File: config.mk
export PLATFORM = asap7
export DESIGN_NAME = booth_r8_mult
export DESIGN_NICKNAME = d
export VERILOG_FILES = /design/src/rtl/booth_r8_pkg.sv /design/src/rtl/booth_r8_recode.sv /design/src/rtl/booth_r8_mult.sv
export SDC_FILE = /design/constraint.sdc
export NUM_CORES = 1
export LEC_CHECK = 0
export ABC_AREA = 0
export BUFFER_PORTS_ARGS = -buffer_cell BUFx2_ASAP7_75t_R
export CAP_MARGIN = 20
export CELL_PAD_IN_SITES_DETAIL_PLACEMENT = 0
export CELL_PAD_IN_SITES_GLOBAL_PLACEMENT = 1
export CORE_ASPECT_RATIO = 0.75
export CORE_MARGIN = 1
export CORE_UTILIZATION = 40
export CORNER = WC
export CTS_BUF_LIST = BUFx2_ASAP7_75t_R BUFx4_ASAP7_75t_R BUFx8_ASAP7_75t_R
export DETAILED_ROUTE_END_ITERATION = 8
export MAX_ROUTING_LAYER = M5
export PLACE_DENSITY = 0.82
export REMOVE_ABC_BUFFERS = 1
export SKIP_CTS_REPAIR_TIMING = 1
export SLEW_MARGIN = 20
export SYNTH_ARGS = -nofsm -noshare
export SYNTH_HDL_FRONTEND = slang
export SYNTH_SLANG_ARGS = --single-unit
File: constraint.sdc
# times in ps, capacitances in fF
create_clock -name clk_i -period 1870 [get_ports clk_i]
set_input_delay 187 -clock clk_i [delete_from_list [all_inputs] [get_ports clk_i]]
set_output_delay 187 -clock clk_i [all_outputs]
set_load 10 [all_outputs]
File: src/rtl/booth_r8_pkg.sv
// Shared definitions for the radix-8 Booth multiplier.
// FSM states, multiple-select codes and digit-count helper.
package booth_r8_pkg;

   typedef enum logic [1:0] {
      IDLE    = 2'b00,
      PRECOMP = 2'b01,
      SCAN    = 2'b10,
      FIN     = 2'b11
   } state_e;

   localparam logic [2:0] SEL_0 = 3'd0;
   localparam logic [2:0] SEL_1 = 3'd1;
   localparam logic [2:0] SEL_2 = 3'd2;
   localparam logic [2:0] SEL_3 = 3'd3;
   localparam logic [2:0] SEL_4 = 3'd4;

   function automatic int digits_for(input int width);
      return (width + 3) / 3;
   endfunction

endpackage

File: src/rtl/booth_r8_recode.sv
// Radix-8 Booth digit recoder.
// Turns a 4-bit overlapping window into a magnitude select and sign.
module booth_r8_recode
   import booth_r8_pkg::*;
(
   input  logic [3:0] win_i,
   output logic [2:0] sel_o,
   output logic       neg_o
);

   // Window {y2,y1,y0,y-1} -> digit -4*y2 + 2*y1 + y0 + y-1
   always_comb begin
      sel_o = SEL_0;
      neg_o = 1'b0;
      case (win_i)
         4'h0, 4'hF: begin sel_o = SEL_0; neg_o = 1'b0; end
         4'h1, 4'h2: begin sel_o = SEL_1; neg_o = 1'b0; end
         4'h3, 4'h4: begin sel_o = SEL_2; neg_o = 1'b0; end
         4'h5, 4'h6: begin sel_o = SEL_3; neg_o = 1'b0; end
         4'h7:       begin sel_o = SEL_4; neg_o = 1'b0; end
         4'h8:       begin sel_o = SEL_4; neg_o = 1'b1; end
         4'h9, 4'hA: begin sel_o = SEL_3; neg_o = 1'b1; end
         4'hB, 4'hC: begin sel_o = SEL_2; neg_o = 1'b1; end
         4'hD, 4'hE: begin sel_o = SEL_1; neg_o = 1'b1; end
         default:    begin sel_o = SEL_0; neg_o = 1'b0; end
      endcase
   end

endmodule

File: src/rtl/booth_r8_mult.sv
// Parametrised radix-8 Booth sequential multiplier.
// One Booth digit per clock, signed or unsigned per operation.
module booth_r8_mult
   import booth_r8_pkg::*;
#(
   parameter int WIDTH = 16
) (
   input  logic               clk_i,
   input  logic               rst_i,
   input  logic               start_i,
   input  logic               mode_i,
   input  logic [WIDTH-1:0]   a_i,
   input  logic [WIDTH-1:0]   b_i,
   output logic [2*WIDTH-1:0] product_o,
   output logic               done_o,
   output logic               busy_o,
   output logic [1:0]         state_o
);

   localparam int DIGITS = digits_for(WIDTH);
   localparam int MW     = WIDTH + 3;
   localparam int HW     = WIDTH + 4;
   localparam int YB     = 3 * DIGITS;
   localparam int YW     = YB + 1;
   localparam int AW     = HW + YB;
   localparam int EXT    = YB - WIDTH;
   localparam int CW     = $clog2(DIGITS + 1);
   localparam logic [CW-1:0] LAST = CW'(DIGITS - 1);

   state_e               state_q;
   logic [CW-1:0]        cnt_q;
   logic [WIDTH-1:0]     a_q;
   logic [WIDTH-1:0]     b_q;
   logic                 mode_q;
   logic [MW-1:0]        m_q;
   logic [HW-1:0]        m3_q;
   logic [YW-1:0]        y_q;
   logic [AW-1:0]        acc_q;
   logic [2*WIDTH-1:0]   prod_q;
   logic                 done_q;
   logic                 busy_q;

   logic [2:0]           sel;
   logic                 neg;
   logic [MW-1:0]        m_d;
   logic [HW-1:0]        m3_d;
   logic [YW-1:0]        y_init;
   logic [YW-1:0]        y_d;
   logic [HW-1:0]        m_x;
   logic [HW-1:0]        mag;
   logic [HW-1:0]        pp;
   logic [HW-1:0]        hi_sum;
   logic [AW-1:0]        acc_d;

   booth_r8_recode u_recode (
      .win_i (y_q[3:0]),
      .sel_o (sel),
      .neg_o (neg)
   );

   // Operand extension and hard 3M multiple from the latched inputs
   always_comb begin
      m_d    = mode_q ? {{3{a_q[WIDTH-1]}}, a_q} : {3'b000, a_q};
      m3_d   = {m_d[MW-1], m_d} + {m_d, 1'b0};
      y_init = {{EXT{mode_q & b_q[WIDTH-1]}}, b_q, 1'b0};
   end

   // Partial-product select, accumulate and 3-bit shift for one digit
   always_comb begin
      m_x = {m_q[MW-1], m_q};
      case (sel)
         SEL_1:   mag = m_x;
         SEL_2:   mag = m_x << 1;
         SEL_3:   mag = m3_q;
         SEL_4:   mag = m_x << 2;
         default: mag = '0;
      endcase
      pp     = neg ? (~mag + 1'b1) : mag;
      hi_sum = acc_q[AW-1 -: HW] + pp;
      acc_d  = {{3{hi_sum[HW-1]}}, hi_sum, acc_q[AW-HW-1:3]};
      y_d    = {{3{y_q[YW-1]}}, y_q[YW-1:3]};
   end

   // Control FSM with registered datapath and outputs
   always_ff @(posedge clk_i) begin
      if (rst_i) begin
         state_q <= IDLE;
         cnt_q   <= '0;
         a_q     <= '0;
         b_q     <= '0;
         mode_q  <= 1'b0;
         m_q     <= '0;
         m3_q    <= '0;
         y_q     <= '0;
         acc_q   <= '0;
         prod_q  <= '0;
         done_q  <= 1'b0;
         busy_q  <= 1'b0;
      end else begin
         done_q <= 1'b0;
         unique case (state_q)
            IDLE: begin
               if (start_i) begin
                  a_q     <= a_i;
                  b_q     <= b_i;
                  mode_q  <= mode_i;
                  busy_q  <= 1'b1;
                  state_q <= PRECOMP;
               end
            end
            PRECOMP: begin
               m_q     <= m_d;
               m3_q    <= m3_d;
               y_q     <= y_init;
               acc_q   <= '0;
               cnt_q   <= '0;
               state_q <= SCAN;
            end
            SCAN: begin
               acc_q <= acc_d;
               y_q   <= y_d;
               cnt_q <= cnt_q + 1'b1;
               if (cnt_q == LAST) begin
                  busy_q  <= 1'b0;
                  state_q <= FIN;
               end
            end
            FIN: begin
               prod_q  <= acc_q[2*WIDTH-1:0];
               done_q  <= 1'b1;
               state_q <= IDLE;
            end
            default: state_q <= IDLE;
         endcase
      end
   end

   assign product_o = prod_q;
   assign done_o    = done_q;
   assign busy_o    = busy_q;
   assign state_o   = state_q;

endmodule

Word level (Yosys, flattened, before mapping)
Memory sizes are Yosys's and may differ from the RTL's. A register that Yosys moved wholly into a read port is not among the register bits.
Cells that the tools add are included.
W data, S select, Z words.
- add/sub/neg operators: 4
- equality and inequality tests: 10
- multiplexer cells: 15
- bitwise operators: 3
- reductions and logical operators: 7
- operator list (operator ; count):
    $pmux W20 S4 ; 1
    $pmux W38 S2 ; 1
    $add A20 B20 Y20 ; 2
    $pmux W19 S2 ; 1
    $add A20 B1 Y20 const B ; 1
    $mux W20 ; 1
    $not A20 Y20 ; 1
    $mux W19 ; 1
    $mux W4 ; 2
    $pmux W2 S4 ; 1
    $eq A3 B2 Y1 const B ; 2
    $eq A3 B3 Y1 const B ; 2
    $pmux W3 S2 ; 1
    $reduce_and A2 Y1 ; 3
    $eq A2 B2 Y1 const B ; 2
    $mux W2 ; 2
    $ne A2 B2 Y1 const B ; 2
    $reduce_bool A2 Y1 ; 2
    $add A3 B1 Y3 const B ; 1
    $eq A3 B1 Y1 const B ; 1
    $mux W1 ; 3
    $reduce_and A3 Y1 ; 1
    $eq A2 B1 Y1 const B ; 1
    $logic_not A2 Y1 ; 1
    other kinds (3) ; 3
- flip-flop bits (word level): 168
- ROM bits: 64
- input port bits: 36
- memories: 1
- memory list (memory ; depth ; width ; rd ports ; clocked after Yosys merged registers in ; wr ports ; line ; source):
    (no name shown) ; 16 ; 4 ; 1 ; 1 ; 0 ; booth_r8_recode.sv:15 ; case (win_i)

Depth between registers and ports, before layout
Gate-level depths: netlist of run 1.
- depth after elaboration: 7
- gate-level depth with buffers: 20
- gate-level depth less buffers: 17

Cells and area by module
A second synthesis of run 1 with hierarchy kept.
- cell total of the unflattened synthesis: 1351
- area total of the unflattened synthesis: 163.515 um^2
- by module, submodules not included (module ; times used ; cells an instance ; area each (um^2) ; sequential area each (um^2)):
    booth_r8_mult ; 1 ; 1343 ; 162.523 ; 46.656
    booth_r8_recode ; 1 ; 8 ; 0.991 ; 0.000

Least setup slack after synthesis of run 1
OpenSTA, ideal clock, no wires.
- path kind: reg2reg
- start: register, netlist name u_recode.sel_o[0]
- end: register acc_q[33]
- library setup time: 27.3 ps
- arrival time: 865.0 ps
- slack: 977.7 ps
- stages on the path, launching flop included: 21
- path buffers: 3
- period minus slack after synthesis: 892.3 ps
- cells stage by stage: DFFHQNx1 BUFx6f BUFx2 NAND2x1 OA211x2 AO21x1 AND2x2 OA22x2 OA22x2 FAx1 FAx1 AO21x1 AOI22x1 OA21x2 OA21x2 AO21x1 AND4x1 OR3x1 XNOR2x1 AO32x1 BUFx3
- word-level cells in the longest chain between the ends: 7
- elaborated cells between the ends (all ways): 10
- those cells by class: 2 x add/sub; 4 x eq/ne; 3 x mux; 1 x bitwise
- RTL lines (element ; line ; source):
    $eq A3 B3 Y1 (tied with other cells) ; booth_r8_mult.sv:71 ; case (sel)
    $pmux W20 S4 * ; booth_r8_mult.sv:71 ;
    $not A20 Y20 ; booth_r8_mult.sv:78 ; pp = neg ? (~mag + 1'b1) : mag;
    $add A20 B1 Y20 ; booth_r8_mult.sv:78 ;
    $mux W20 * ; booth_r8_mult.sv:78 ;
    $add A20 B20 Y20 * ; booth_r8_mult.sv:79 ; hi_sum = acc_q[AW-1 -: HW] + pp;
    $pmux W38 S2 * ; booth_r8_mult.sv:101 ; unique case (state_q)
    to (signal assigned) ; booth_r8_mult.sv:95 ; acc_q <= '0;
    to (signal assigned) ; booth_r8_mult.sv:115 ; acc_q <= '0;
    to (signal assigned) ; booth_r8_mult.sv:120 ; acc_q <= acc_d;
    to (decl) ; booth_r8_mult.sv:38 ; logic [AW-1:0] acc_q;
Every way passes the cells marked *; elsewhere a longest branch is shown, timed or not.
A chain may end at the register's enable or synchronous reset.

Final worst setup path of run 1
- start: register, netlist name u_recode.sel_o[2]
- end: register acc_q[36]
- word-level cells in the longest chain between the ends: 7
- elaborated cells between the ends (all ways): 10
- those cells by class: 2 x add/sub; 4 x eq/ne; 3 x mux; 1 x bitwise
- RTL lines (element ; line):
    $eq A3 B3 Y1 (tied with other cells) ; booth_r8_mult.sv:71
    $pmux W20 S4 * ; booth_r8_mult.sv:71
    $not A20 Y20 ; booth_r8_mult.sv:78
    $add A20 B1 Y20 ; booth_r8_mult.sv:78
    $mux W20 * ; booth_r8_mult.sv:78
    $add A20 B20 Y20 * ; booth_r8_mult.sv:79
    $pmux W38 S2 * ; booth_r8_mult.sv:101
Marks and branches as above.

==> results.txt, run 1 <==
- Standard cell core area: 366 um^2
* Clock slew at reported path FFs: 29 ps
- The largest total area in the synthesized netlist belongs to DFFHQNx1_ASAP7_75t_R.
- The flow ran to the end, and the final reports show no timing, DRC or antenna violations.
- Flip-flop cell with the highest count after synthesis: DFFHQNx1_ASAP7_75t_R
* Number of max-slew violations in the final report: 0
* Fraction of layout cells with a size suffix above 1: 0.458
* Average wire length per cell after detail routing: 2.21 um
- Clock insertion delay at the later pin of the skew report: 94 ps
* Number of max-capacitance violations reported: 0
- The die is 18.7 um tall.
- Remaining DRCs: 0
* Cell Rows: 61
- After routing, the total negative slack on setup checks comes to 0 ps.
* Most area-consuming cells after synthesis: DFFHQNx1_ASAP7_75t_R 32%, OA211x2_ASAP7_75t_R 11%, BUFx2_ASAP7_75t_R 8.4%
- For this configuration, the core starts out at a cell density of 0.407.
- In this run, CTS created clock tree buffers numbering 17.
- Total number of nets in the final design: 1156
- Peak Freq: 1.00 GHz
- The first global-routing pass estimated 4340 um of wire.
* Final worst path period need: 1000 ps
- Power density relative to cell area: 1350 nW/um^2
* Endpoints failing hold: 0
* Rel. slew slack: 0.289
* Antenna Violating Nets Remaining: 0
* Finished Layout Cells: 1248
* Number of global-route vias before repair: 8456
- Post-synthesis cell count: 1183
- Fin Clk Skew: 7.21 ps
- Endpoint of the worst register-to-register path: acc_q[36]
* Drt pass-1 iters: 4
- Clock tree from TritonCTS: done
- Floorplan die width: 24.3 um
* Remaining global-route overflow: 0
* Deepest level of the CTS H-tree: 4
* Number of DRC markers in iteration 0: 319
- Share of the yosys chip area belonging to registers: 0.321
* Slack of the worst reg-to-reg path: 870 ps
- Netlist area before placement: 149 um^2
- Beginning of the critical path: u_recode.sel_o[2]
- Routability-driven placement finished with a final weighted congestion of 0.648.
* Worst EP required: 1957 ps
- Reg-to-Reg Start: u_recode.sel_o[2]
- During I/O placement, the number of pins put on the boundary was 72.
* Measured slew at the worst slew-check pin: 227 ps
- Setup Crit Path Kind: reg2reg
- Worst-path fanout max: 16
- Including well taps, the total number of placed cells is 1213.
- The die covers 454 um^2.
- Cell leakage power: 2020 nW
- The critical path ends at acc_q[36].
- Post-synthesis register bit count: 164
- In the global route stage, overall resource usage came out at 0.0972.
- Averaged over all synthesized cells, the footprint is 0.126 um^2.
* Detail Placement HPWL: 1950 um
* Synth top area share: 0.321
- Final hold analysis gives a worst-case slack of 91.3 ps.
- During placement, the flow inserted port buffers numbering 71.
- Worst EP arrival: 1087 ps
* CTS Root Cell: BUFx8_ASAP7_75t_R
* Capturing element type of the critical path: flip-flop
* Average via count per standard cell: 7.73
- Counting distinct cell types in the post-synthesis netlist gives 46.
- Overall power consumption after layout is estimated at 0.000203 W.
- In this run the worst hold path is classified as reg2reg.
- Setup violations remaining at the end of the flow were counted as 0.
* Syn-to-layout area delta: 1.38%
- No sink is reached through more buffers than the 2 on the longest clock path.
- VDD sags by at most 0.512 mV.
- WL final: 2760 um
- The number of cells on the worst reg-to-reg path is 16.
- Of the available clock period, the critical path in the final layout requires 0.535.
* Setup repair after global routing missed its margin: false
- Total number of clock tree sinks: 164
- Of all flip-flops after synthesis, the portion carrying an async set or reset was 0.
- The final route contains 9643 vias.
* Ant. Diodes: 0
- Largest net degree at the start of global routing: 101
- Kind of start point of the critical path: flip-flop
- For this run, the number of Yosys warnings is 1.
where the power goes:
group / leakage, nW / internal, W / switching (W)
registers: 434 / 0.0000889 / 0.00000586
clock network: 77.7 / 0.0000291 / 0.0000313
logic: 1510 / 0.0000230 / 0.0000232
total: 2020 / 0.000141 / 0.0000603
cell type report:
cell class / instances / area (um^2)
fillers: 1792 / 215
clock inverters: 12 / 1.18
multi-input cells: 739 / 82.9
clock buffers: 19 / 3.32
well taps: 122 / 3.56
repair buffers: 91 / 7.51
inverters: 101 / 4.53
flip-flops and latches: 164 / 47.9
critical path, stage by stage (launching register included):
cell	delay, ps
DFFHQNx1_ASAP7_75t_R	154
INVx1_ASAP7_75t_R	114
OR2x2_ASAP7_75t_R	71
OAI22x1_ASAP7_75t_R	46
OR2x2_ASAP7_75t_R	46
XNOR2x2_ASAP7_75t_R	56
FAx1_ASAP7_75t_R	57
INVx1_ASAP7_75t_R	31
MAJx2_ASAP7_75t_R	56
AO211x2_ASAP7_75t_R	37
AND4x1_ASAP7_75t_R	29
OA222x2_ASAP7_75t_R	43
OR3x1_ASAP7_75t_R	57
OAI21x1_ASAP7_75t_R	40
AOI21x1_ASAP7_75t_R	35
OA211x2_ASAP7_75t_R	56
OR4x1_ASAP7_75t_R	57
cell usage in the layout, fill, tap and decap left out, types with 2 or more instances in the layout:
cell type,Yosys,routed
DFFHQNx1_ASAP7_75t_R,164,161
OA211x2_ASAP7_75t_R,134,134
NAND2x1_ASAP7_75t_R,106,106
INVx1_ASAP7_75t_R,99,97
BUFx2_ASAP7_75t_R,172,81
AO21x1_ASAP7_75t_R,77,77
AND2x2_ASAP7_75t_R,57,57
OA21x2_ASAP7_75t_R,56,56
XNOR2x2_ASAP7_75t_R,40,40
NOR2x1_ASAP7_75t_R,31,31
OR2x2_ASAP7_75t_R,27,27
OR3x1_ASAP7_75t_R,26,26
OA22x2_ASAP7_75t_R,26,26
AND3x1_ASAP7_75t_R,20,20
XOR2x2_ASAP7_75t_R,19,19
BUFx8_ASAP7_75t_R,0,19
AOI211x1_ASAP7_75t_R,18,18
OAI22x1_ASAP7_75t_R,14,14
AND4x1_ASAP7_75t_R,11,11
AO32x1_ASAP7_75t_R,8,8
AOI21x1_ASAP7_75t_R,7,7
MAJx2_ASAP7_75t_R,7,7
OR4x1_ASAP7_75t_R,7,7
AO31x2_ASAP7_75t_R,7,7
OAI21x1_ASAP7_75t_R,6,6
XNOR2x1_ASAP7_75t_R,6,6
FAx1_ASAP7_75t_R,6,6
INVx2_ASAP7_75t_R,1,5
INVx4_ASAP7_75t_R,1,5
OA222x2_ASAP7_75t_R,4,4
AOI22x1_ASAP7_75t_R,3,3
INVx3_ASAP7_75t_R,0,3
BUFx4f_ASAP7_75t_R,0,3
DFFHQNx2_ASAP7_75t_R,0,3
AND2x4_ASAP7_75t_R,2,2
AO211x2_ASAP7_75t_R,2,2
XOR2x1_ASAP7_75t_R,2,2
INVx5_ASAP7_75t_R,0,2
BUFx6f_ASAP7_75t_R,2,2
cell usage after synthesis, types with 14 or more instances:
library cell	count
AOI211x1_ASAP7_75t_R	18
DFFHQNx1_ASAP7_75t_R	164
OAI22x1_ASAP7_75t_R	14
NAND2x1_ASAP7_75t_R	106
XOR2x2_ASAP7_75t_R	19
INVx1_ASAP7_75t_R	99
OA21x2_ASAP7_75t_R	56
BUFx2_ASAP7_75t_R	172
AND2x2_ASAP7_75t_R	57
OA22x2_ASAP7_75t_R	26
XNOR2x2_ASAP7_75t_R	40
NOR2x1_ASAP7_75t_R	31
AND3x1_ASAP7_75t_R	20
OA211x2_ASAP7_75t_R	134
AO21x1_ASAP7_75t_R	77
OR3x1_ASAP7_75t_R	26
OR2x2_ASAP7_75t_R	27
metrics by stage:
stage | area, um^2 | setup WS, ps | utilization
6_report | 151 | 870 | 0.413
4_1_cts | 150 | 858 | 0.410
3_3_place_gp | 145 | 872 | 0.396
2_1_floorplan | 135 | 460 | -
3_5_place_dp | 145 | 864 | 0.398
5_1_grt | 151 | 847 | 0.413
state kept, by name, summed over array words and instances, names as in the netlist:
register and count:
done_o 1, m3_q 17, a_q 16, u_recode.neg_o 1, state_o 2, u_recode.sel_o 3
product_o 32, cnt_q 3, y_q 19, mode_q 1, b_q 16, busy_o 1
acc_q 35, m_q 17
cell families after synthesis:
logic type                 after synthesis  synth area share
buffers and inverters                  280             0.122
and+or+nand+nor                        294             0.179
AOI/OAI and AO/OA                      365             0.290
DFF                                    164             0.321
adders and majority gates               13            0.0144
xor gates and xnor gates                67            0.0730
how the worst min path moves through the flow:
stage,end,cells after the start,startpoint
2_1_floorplan,m3_q[17],1,m3_q[17]
3_3_place_gp,m3_q[17],1,m3_q[17]
3_5_place_dp,m3_q[17],1,m3_q[17]
4_1_cts,m3_q[17],1,m3_q[17]
5_1_grt,m3_q[17],1,m3_q[17]
6_report,m3_q[17],1,m3_q[17]
routing by layer:
| metal | vias to the layer above | routed length [um] | GRT usage | share of wire |
|---|---|---|---|---|
| M6 | 0 | 0 | - | 0 |
| M5 | 0 | 45 | 0.0165 | 0.016 |
| M1 | 3813 | - | - | - |
| M3 | 430 | 1200 | 0.127 | 0.43 |
| M2 | 5354 | 1310 | 0.204 | 0.47 |
| M7 | - | 0 | - | 0 |
| M4 | 46 | 206 | 0.0198 | 0.075 |
Note: power is estimated with default switching activity, not from simulation.
==> run 2: changes to the inputs <==
- PLACE_DENSITY: 0.82 -> 0.84
- clock period: 1870 -> 810 ps (I/O delays scaled with it)
==> run 2 against run 1 <==
The run now ends with setup timing unresolved. Sequential cell count unchanged. Final area rose by 2.7%. Die area unchanged. Final cell count increased by 4.7%. Total power grew 130%. Critical path depth rose by 1. Via count rose by 0.87%. Global-route usage fell by 0.11 points. Sequential share of layout area fell by 0.85 points. Worst setup slack got worse by 870 ps. Critical path type unchanged. Largest cell class unchanged. Highest routed layer unchanged.
==> results.txt, run 2 (synthesis gave the netlist of run 1 again) <==
- The routed design has 2730 um of wire.
- Using the TritonRoute via totals, the vias-per-cell ratio works out to 7.44.
- Dividing total power by cell area gives a power density of 3080 nW/um^2.
- Summing internal, switching and leakage power gives 0.000477 W.
- Total number of clock tree sinks: 164
* Worst EP arrival: 904 ps
- In this run the register-to-register setup slack is -4 ps.
* Kind of start point of the critical path: flip-flop
* Floorplan die width: 24.3 um
* Total number of nets in the final design: 1214
* Class of the most critical hold timing path: in2reg
- Input and output buffers added on the ports amount to 71.
- CTS Root Cell: BUFx8_ASAP7_75t_R
- The number of max-slew violations in the final report is 0.
* Remaining global-route overflow: 0
- Relative contribution of sequential cells to total power: 0.453
* Remaining DRCs: 0
- On the final layout, the worst clock skew is 7.93 ps.
- The number of global-route vias before repair is 8735.
- Maximum buffer depth of the clock tree: 2
* Full die area: 454 um^2
- Of the cells placed in the final design, the portion with a size suffix greater than 1 is 0.486.
* Deepest level of the CTS H-tree: 4
- Via total after detailed routing: 9727
- Summed over all cells, the static leakage comes to 2110 nW.
- DIE HEIGHT: 18.7 um
- At the end of routability-driven placement, the weighted congestion stood at 0.632.
- The flow ran to the end, but the final reports show violations.
* Cell Rows: 61
- Of all nets on the critical path, the largest fanout is 8.
* Number of max-capacitance violations reported: 0
* Capturing element type of the critical path: flip-flop
- Relative contribution of combinational cells to total power: 0.245
- Ant. Diodes: 0
- Routed length on M2: 1310 um
- The worst setup path is of the reg2reg kind.
- Detail Placement HPWL: 1960 um
- Entering global routing, the biggest net connects 74 pins.
- The register with the most flip-flops in the layout has 35 of them.
- M4 routed wirelength: 190 um
* Switching share of power: 0.293
* Starting Density: 0.407
- Peak Freq: 1.23 GHz
* Worst EP required: 900 ps
* Average wire length per cell after detail routing: 2.09 um
- The internal power of the cells totals 0.000335 W.
- The first routing iteration left 273 violations.
- Period utilization: 1.01
* Drt pass-1 iters: 4
- For the pin with the worst max-slew slack, the measured transition is 203 ps.
- Wire segments on M3 add up to 1180 um in the final route.
- Hold slack: 31.7 ps
- Worst VDD drop: 1.37 mV
* Number of buffers inserted during clock tree synthesis: 17
* Ports placed on the boundary: 72
- Global routing usage summed across all routing layers: 0.0962
- TritonCTS built the clock tree.
- Switch Pwr: 0.000140 W
* Syn-to-layout area delta: 4.15%
- Clock insertion delay at the later pin of the skew report: 97 ps
- Commonest cells after routing, fill and taps aside: 162 x DFFHQNx1_ASAP7_75t_R, 134 x OA211x2_ASAP7_75t_R, 133 x BUFx2_ASAP7_75t_R, 106 x NAND2x1_ASAP7_75t_R, 97 x INVx1_ASAP7_75t_R
- Setup repair after global routing missed its margin: true
- Antenna Violating Nets Remaining: 0
* Final worst path period need: 814 ps
- After routing the design area is 155 um^2.
* Cell area after placement: 150 um^2
- Of the total power, the clock network draws 0.301.
* Failing checks: setup timing
- Global-route wire length before repair: 4330 um
- Ranked by flip-flop count, first place goes to acc_q.
* Count of endpoints failing setup in the final report: 2
- Most frequent standard cell in the layout excluding fill and tap cells: DFFHQNx1_ASAP7_75t_R
- After floorplanning, the core was sized to cover 366 um^2.
- Clock-pin slew was measured on the worst setup and hold paths at 27 ps.
* Rel. slew slack: 0.364
* Smallest setup slack after layout: -4.16 ps
- Endpoints failing hold: 0
[run 2: cell count changes in the layout (fill, tap and decap cells not counted), sizes merged]
cell  before  now
INV      112  110
BUF      110  171
[run 2: worst max-delay path: stages (launching register included)]
cell and delay (ps):
DFFHQNx1_ASAP7_75t_R 81, BUFx6f_ASAP7_75t_R 38, BUFx3_ASAP7_75t_R 31, NAND2x2_ASAP7_75t_R 18, OR2x6_ASAP7_75t_R 35, BUFx6f_ASAP7_75t_R 28, OA22x2_ASAP7_75t_R 41, AND4x2_ASAP7_75t_R 67
AND5x1_ASAP7_75t_R 69, AO31x2_ASAP7_75t_R 38, AND3x1_ASAP7_75t_R 44, XNOR2x1_ASAP7_75t_R 38, XNOR2x2_ASAP7_75t_R 65, AND3x1_ASAP7_75t_R 32, OA211x2_ASAP7_75t_R 53, OR3x1_ASAP7_75t_R 52
XNOR2x1_ASAP7_75t_R 32, AO32x1_ASAP7_75t_R 45
[run 2: cell type report]
cell class	instances	area, um^2
clock buffers	22	3.65
clock inverters	10	1.09
fillers	1752	211
inverters	101	4.53
multi-input cells	739	82.9
flip-flops and latches	164	47.9
well taps	122	3.56
repair buffers	149	11.4
[run 2: per-stage QoR]
step	TNS [ps]	setup WS, ps	instances	utilization
floorplan	-27855	-600	1004	-
global route	-187	-26.9	1307	0.424
detailed placement	-62.6	-18.4	1270	0.410
finish	-4.39	-4.16	1307	0.424
global placement	-14.9	-7.67	1270	0.410
CTS	-74.8	-23.4	1302	0.423
[run 2: routing by layer]
layer | part of all wire | track usage
M7 | 0 | -
M6 | 0 | -
M5 | 0.018 | 0.0166
M4 | 0.070 | 0.0218
M3 | 0.43 | 0.127
M2 | 0.48 | 0.197
[run 2: power groups by stage]
stage          clock [W]  sequential [W]  combinational, W
3_5_place_dp           0        0.000223          0.000116
6_report        0.000144        0.000216          0.000117
2_1_floorplan          0        0.000225         0.0000918
5_1_grt         0.000152        0.000217          0.000123
3_3_place_gp           0        0.000223          0.000115
4_1_cts         0.000145        0.000216          0.000116
[run 2: worst paths after layout]
| path | start | endpoint | cells after the start |
|---|---|---|---|
| setup / recovery | u_recode.sel_o[1] | acc_q[33] | 17 |
| hold / removal | b_i[15] | b_q[15] | 2 |
| setup reg to reg | u_recode.sel_o[1] | acc_q[33] | 17 |
| hold reg to reg | m3_q[17] | m3_q[17] | 1 |
==> run 3: changes to the inputs <==
- ABC_AREA: 0 -> 1
- PLACE_DENSITY: 0.84 -> 0.85
==> run 3 against run 2 <==
Sequential power shrank 3%. Sequential share of layout area shrank 2.9 points. Total power shrank 8.4%. Maximum frequency grew 2.4%. Routed wire length grew 9.4%. Highest routed layer unchanged. Clock-buffer cell count shrank 4. Critical endpoint is now acc_q[29]. The run now ends clean. Largest power group unchanged. Global-route usage grew 0.20 points. Critical path depth grew 4. Critical path type unchanged.
==> results.txt, run 3 <==
- Worst-path fanout max: 6
- Setup repair after global routing missed its margin: true
- Ports placed on the boundary: 72
- Peak Freq: 1.26 GHz
* Antenna Violating Nets Remaining: 0
- Clock tree from TritonCTS: done
- Flip-flop cell with the highest count after synthesis: DFFHQNx1_ASAP7_75t_R
* Number of max-capacitance violations reported: 0
- Reg2reg path depth: 21
- Critical-path cell list: BUFx6f > INVx5 > NAND3x2 > NOR2x1 > NOR3x1 > XNOR2x2 > XOR2x2 > AND2x4 > AOI21x1 > FAx1 > BUFx3 > FAx1 > INVx1 > NAND2x1 > AOI21x1 > NAND2x1 > AOI21x1 > AO21x1 > AOI21x1 > OAI21x1 > AOI21x1
* Clock insertion delay at the later pin of the skew report: 97 ps
- WL final: 2980 um
- The worst setup path is launched from a flip-flop.
* Hold slack: 17.4 ps
- Share of the core filled with cells: 0.442
- For this run, the number of Yosys warnings is 1.
* Post-synthesis register bit count: 164
- Most area-consuming cells after synthesis: DFFHQNx1_ASAP7_75t_R 31%, NAND2x1_ASAP7_75t_R 7.7%, OA21x2_ASAP7_75t_R 7.7%
- Class of the most critical hold timing path: in2reg
- Top register by number of flip-flops: acc_q
- Final worst path period need: 795 ps
- Average via count per standard cell: 7.00
- The hold violation total from the final report is 0.
- In the final timing run, aggregate negative setup slack is 0 ps.
- The congestion estimate from routability-driven global placement came to 0.607.
- The number of buffers and inverters on the critical path is 4.
- Starting Density: 0.403
* Commonest cells after routing, fill and taps aside: 186 x INVx1_ASAP7_75t_R, 164 x DFFHQNx1_ASAP7_75t_R, 145 x BUFx2_ASAP7_75t_R, 133 x NAND2x1_ASAP7_75t_R, 117 x OA21x2_ASAP7_75t_R
* Deepest level of the CTS H-tree: 4
* Most common cell in the netlist: INVx1_ASAP7_75t_R
* Largest area contributor in the synthesized netlist: DFFHQNx1_ASAP7_75t_R
- Total of buffers placed on input and output ports: 71
* Max FFs per register: 35
- The area growth from synthesis to layout is 9.54%.
- The final layout contains 1420 nets.
* Remaining global-route overflow: 0
- Before antenna repair, the detailed router went through 4 iterations.
- Synthesis handed over a netlist of 1306 instances.
* Setup Crit Path Kind: reg2reg
- Power density relative to cell area: 2560 nW/um^2
- Setup slack closes at 14.7 ps.
- Counting flops with an async set or reset pin after synthesis yields a share of 0.
- The clock passes through at most 2 buffers.
- Counting the buffers created by CTS gives 17.
* Period utilization: 0.982
- The clock arrives with 9.33 ps of skew.
- The detailed router placed 10.6k vias in this run.
- Worst EP arrival: 866 ps
- Detail Placement HPWL: 2240 um
* Count of endpoints failing setup in the final report: 0
* Slowest stage cell, crit path: DFFHQNx1_ASAP7_75t_R
- Floorplan die width: 24.8 um
- Pre-CTS WS: 5.42 ps
- The core region is 387 um^2.
- At the worst endpoint, the required time is 881 ps.
- Top cells by count, synth: 192 x INVx1_ASAP7_75t_R, 164 x DFFHQNx1_ASAP7_75t_R, 137 x NAND2x1_ASAP7_75t_R
* Most frequent standard cell in the layout excluding fill and tap cells: INVx1_ASAP7_75t_R
* Cell Rows: 63
- Crit-path max cell delay: 82 ps
- Capturing element type of the critical path: flip-flop
- The first global-routing pass estimated 4650 um of wire.
- The design draws 0.000437 W.
- Number of max-slew violations in the final report: 0
* Share of the yosys chip area belonging to registers: 0.307
- Average wire length per cell after detail routing: 1.97 um
- In this run the mean area of a mapped cell was 0.119 um^2.
- Result of the run: finished clean
- Total number of clock tree sinks: 164
- The die is 19.1 um tall.
- Hold Path Cell Cnt: 2
- Full die area: 474 um^2
- Most used cell, CP: AOI21x1_ASAP7_75t_R
- Synth top area share: 0.307
* Rel. slew slack: 0.230
- The cell area that synthesis handed to floorplanning was 156 um^2.
- Number of global-route vias before repair: 9421
- Entering global routing, the biggest net connects 81 pins.
- Unique cell type count in the Yosys netlist: 38
* Fraction of layout cells with a size suffix above 1: 0.366
- Clock-pin slew was measured on the worst setup and hold paths at 30 ps.
- Global routing usage summed across all routing layers: 0.0981
- The tree is rooted in a BUFx8_ASAP7_75t_R.
- Ant. Diodes: 0
* Number of DRC markers in iteration 0: 182
* Cell leakage power: 2320 nW
- Critical path depth in cells: 21
- Measured slew at the worst slew-check pin: 246 ps
- IR analysis of the VDD net gives a maximum drop of 1.12 mV.
* Cell type group with the largest total delay on the critical path: compound AO/OA/AOI/OAI gates
* Remaining DRCs: 0
-- run 3: final timing paths --
path,startpoint,to,slack [ps]
min reg2reg,m3_q[6],m3_q[6],82
max reg2reg,u_recode.sel_o[0],acc_q[29],15
max,u_recode.sel_o[0],acc_q[29],15
min,b_i[0],b_q[0],17
-- run 3: where the power goes --
group | switching (W) | total [W] | internal [W] | leakage (nW)
sequential | 0.00000691 | 0.000209 | 0.000202 | 429
clock | 0.0000822 | 0.000152 | 0.0000695 | 88.7
combinational | 0.0000419 | 0.0000760 | 0.0000323 | 1810
-- run 3: worst register-to-register path, stage delays in order (launching register included) --
cell and delay, ps:
DFFHQNx1_ASAP7_75t_R 82, BUFx6f_ASAP7_75t_R 40, INVx5_ASAP7_75t_R 18, NAND3x2_ASAP7_75t_R 23, NOR2x1_ASAP7_75t_R 24, NOR3x1_ASAP7_75t_R 33, XNOR2x2_ASAP7_75t_R 63, XOR2x2_ASAP7_75t_R 46
AND2x4_ASAP7_75t_R 31, AOI21x1_ASAP7_75t_R 25, FAx1_ASAP7_75t_R 39, BUFx3_ASAP7_75t_R 41, FAx1_ASAP7_75t_R 36, INVx1_ASAP7_75t_R 29, NAND2x1_ASAP7_75t_R 29, AOI21x1_ASAP7_75t_R 30
NAND2x1_ASAP7_75t_R 29, AOI21x1_ASAP7_75t_R 35, AO21x1_ASAP7_75t_R 48, AOI21x1_ASAP7_75t_R 24, OAI21x1_ASAP7_75t_R 27, AOI21x1_ASAP7_75t_R 21
-- run 3: area by class of cell --
| class | instances | area, um^2 |
|---|---|---|
| flip-flops and latches | 164 | 47.8 |
| multi-input cells | 828 | 91.2 |
| fillers | 1870 | 216 |
| clock buffers | 18 | 3.15 |
| well taps | 126 | 3.67 |
| inverters | 203 | 9.32 |
| repair buffers | 164 | 12.7 |
| clock inverters | 14 | 3.06 |
-- run 3: kinds of logic after synthesis --
kind of cell    share of synthesized area
flops                               0.307
simple gates                        0.242
buf+inv                             0.115
xor+xnor                           0.0370
compound gates                      0.290
fa+ha+maj                         0.00953
-- run 3: metal layers --
metal / global-route usage / part of all wire / vias up / routed length, um
M7: - / 0 / - / 0
M6: - / 0 / 0 / 0
M5: 0.0170 / 0.020 / 0 / 60
M4: 0.0164 / 0.068 / 56 / 202
M2: 0.199 / 0.46 / 5785 / 1370
M1: - / - / 4327 / -
M3: 0.136 / 0.45 / 449 / 1350
-- run 3: metrics by stage --
step / instances / cell area [um^2]
2_1_floorplan: 1195 / 147
3_3_place_gp: 1448 / 161
3_5_place_dp: 1448 / 161
4_1_cts: 1480 / 167
5_1_grt: 1517 / 171
6_report: 1517 / 171
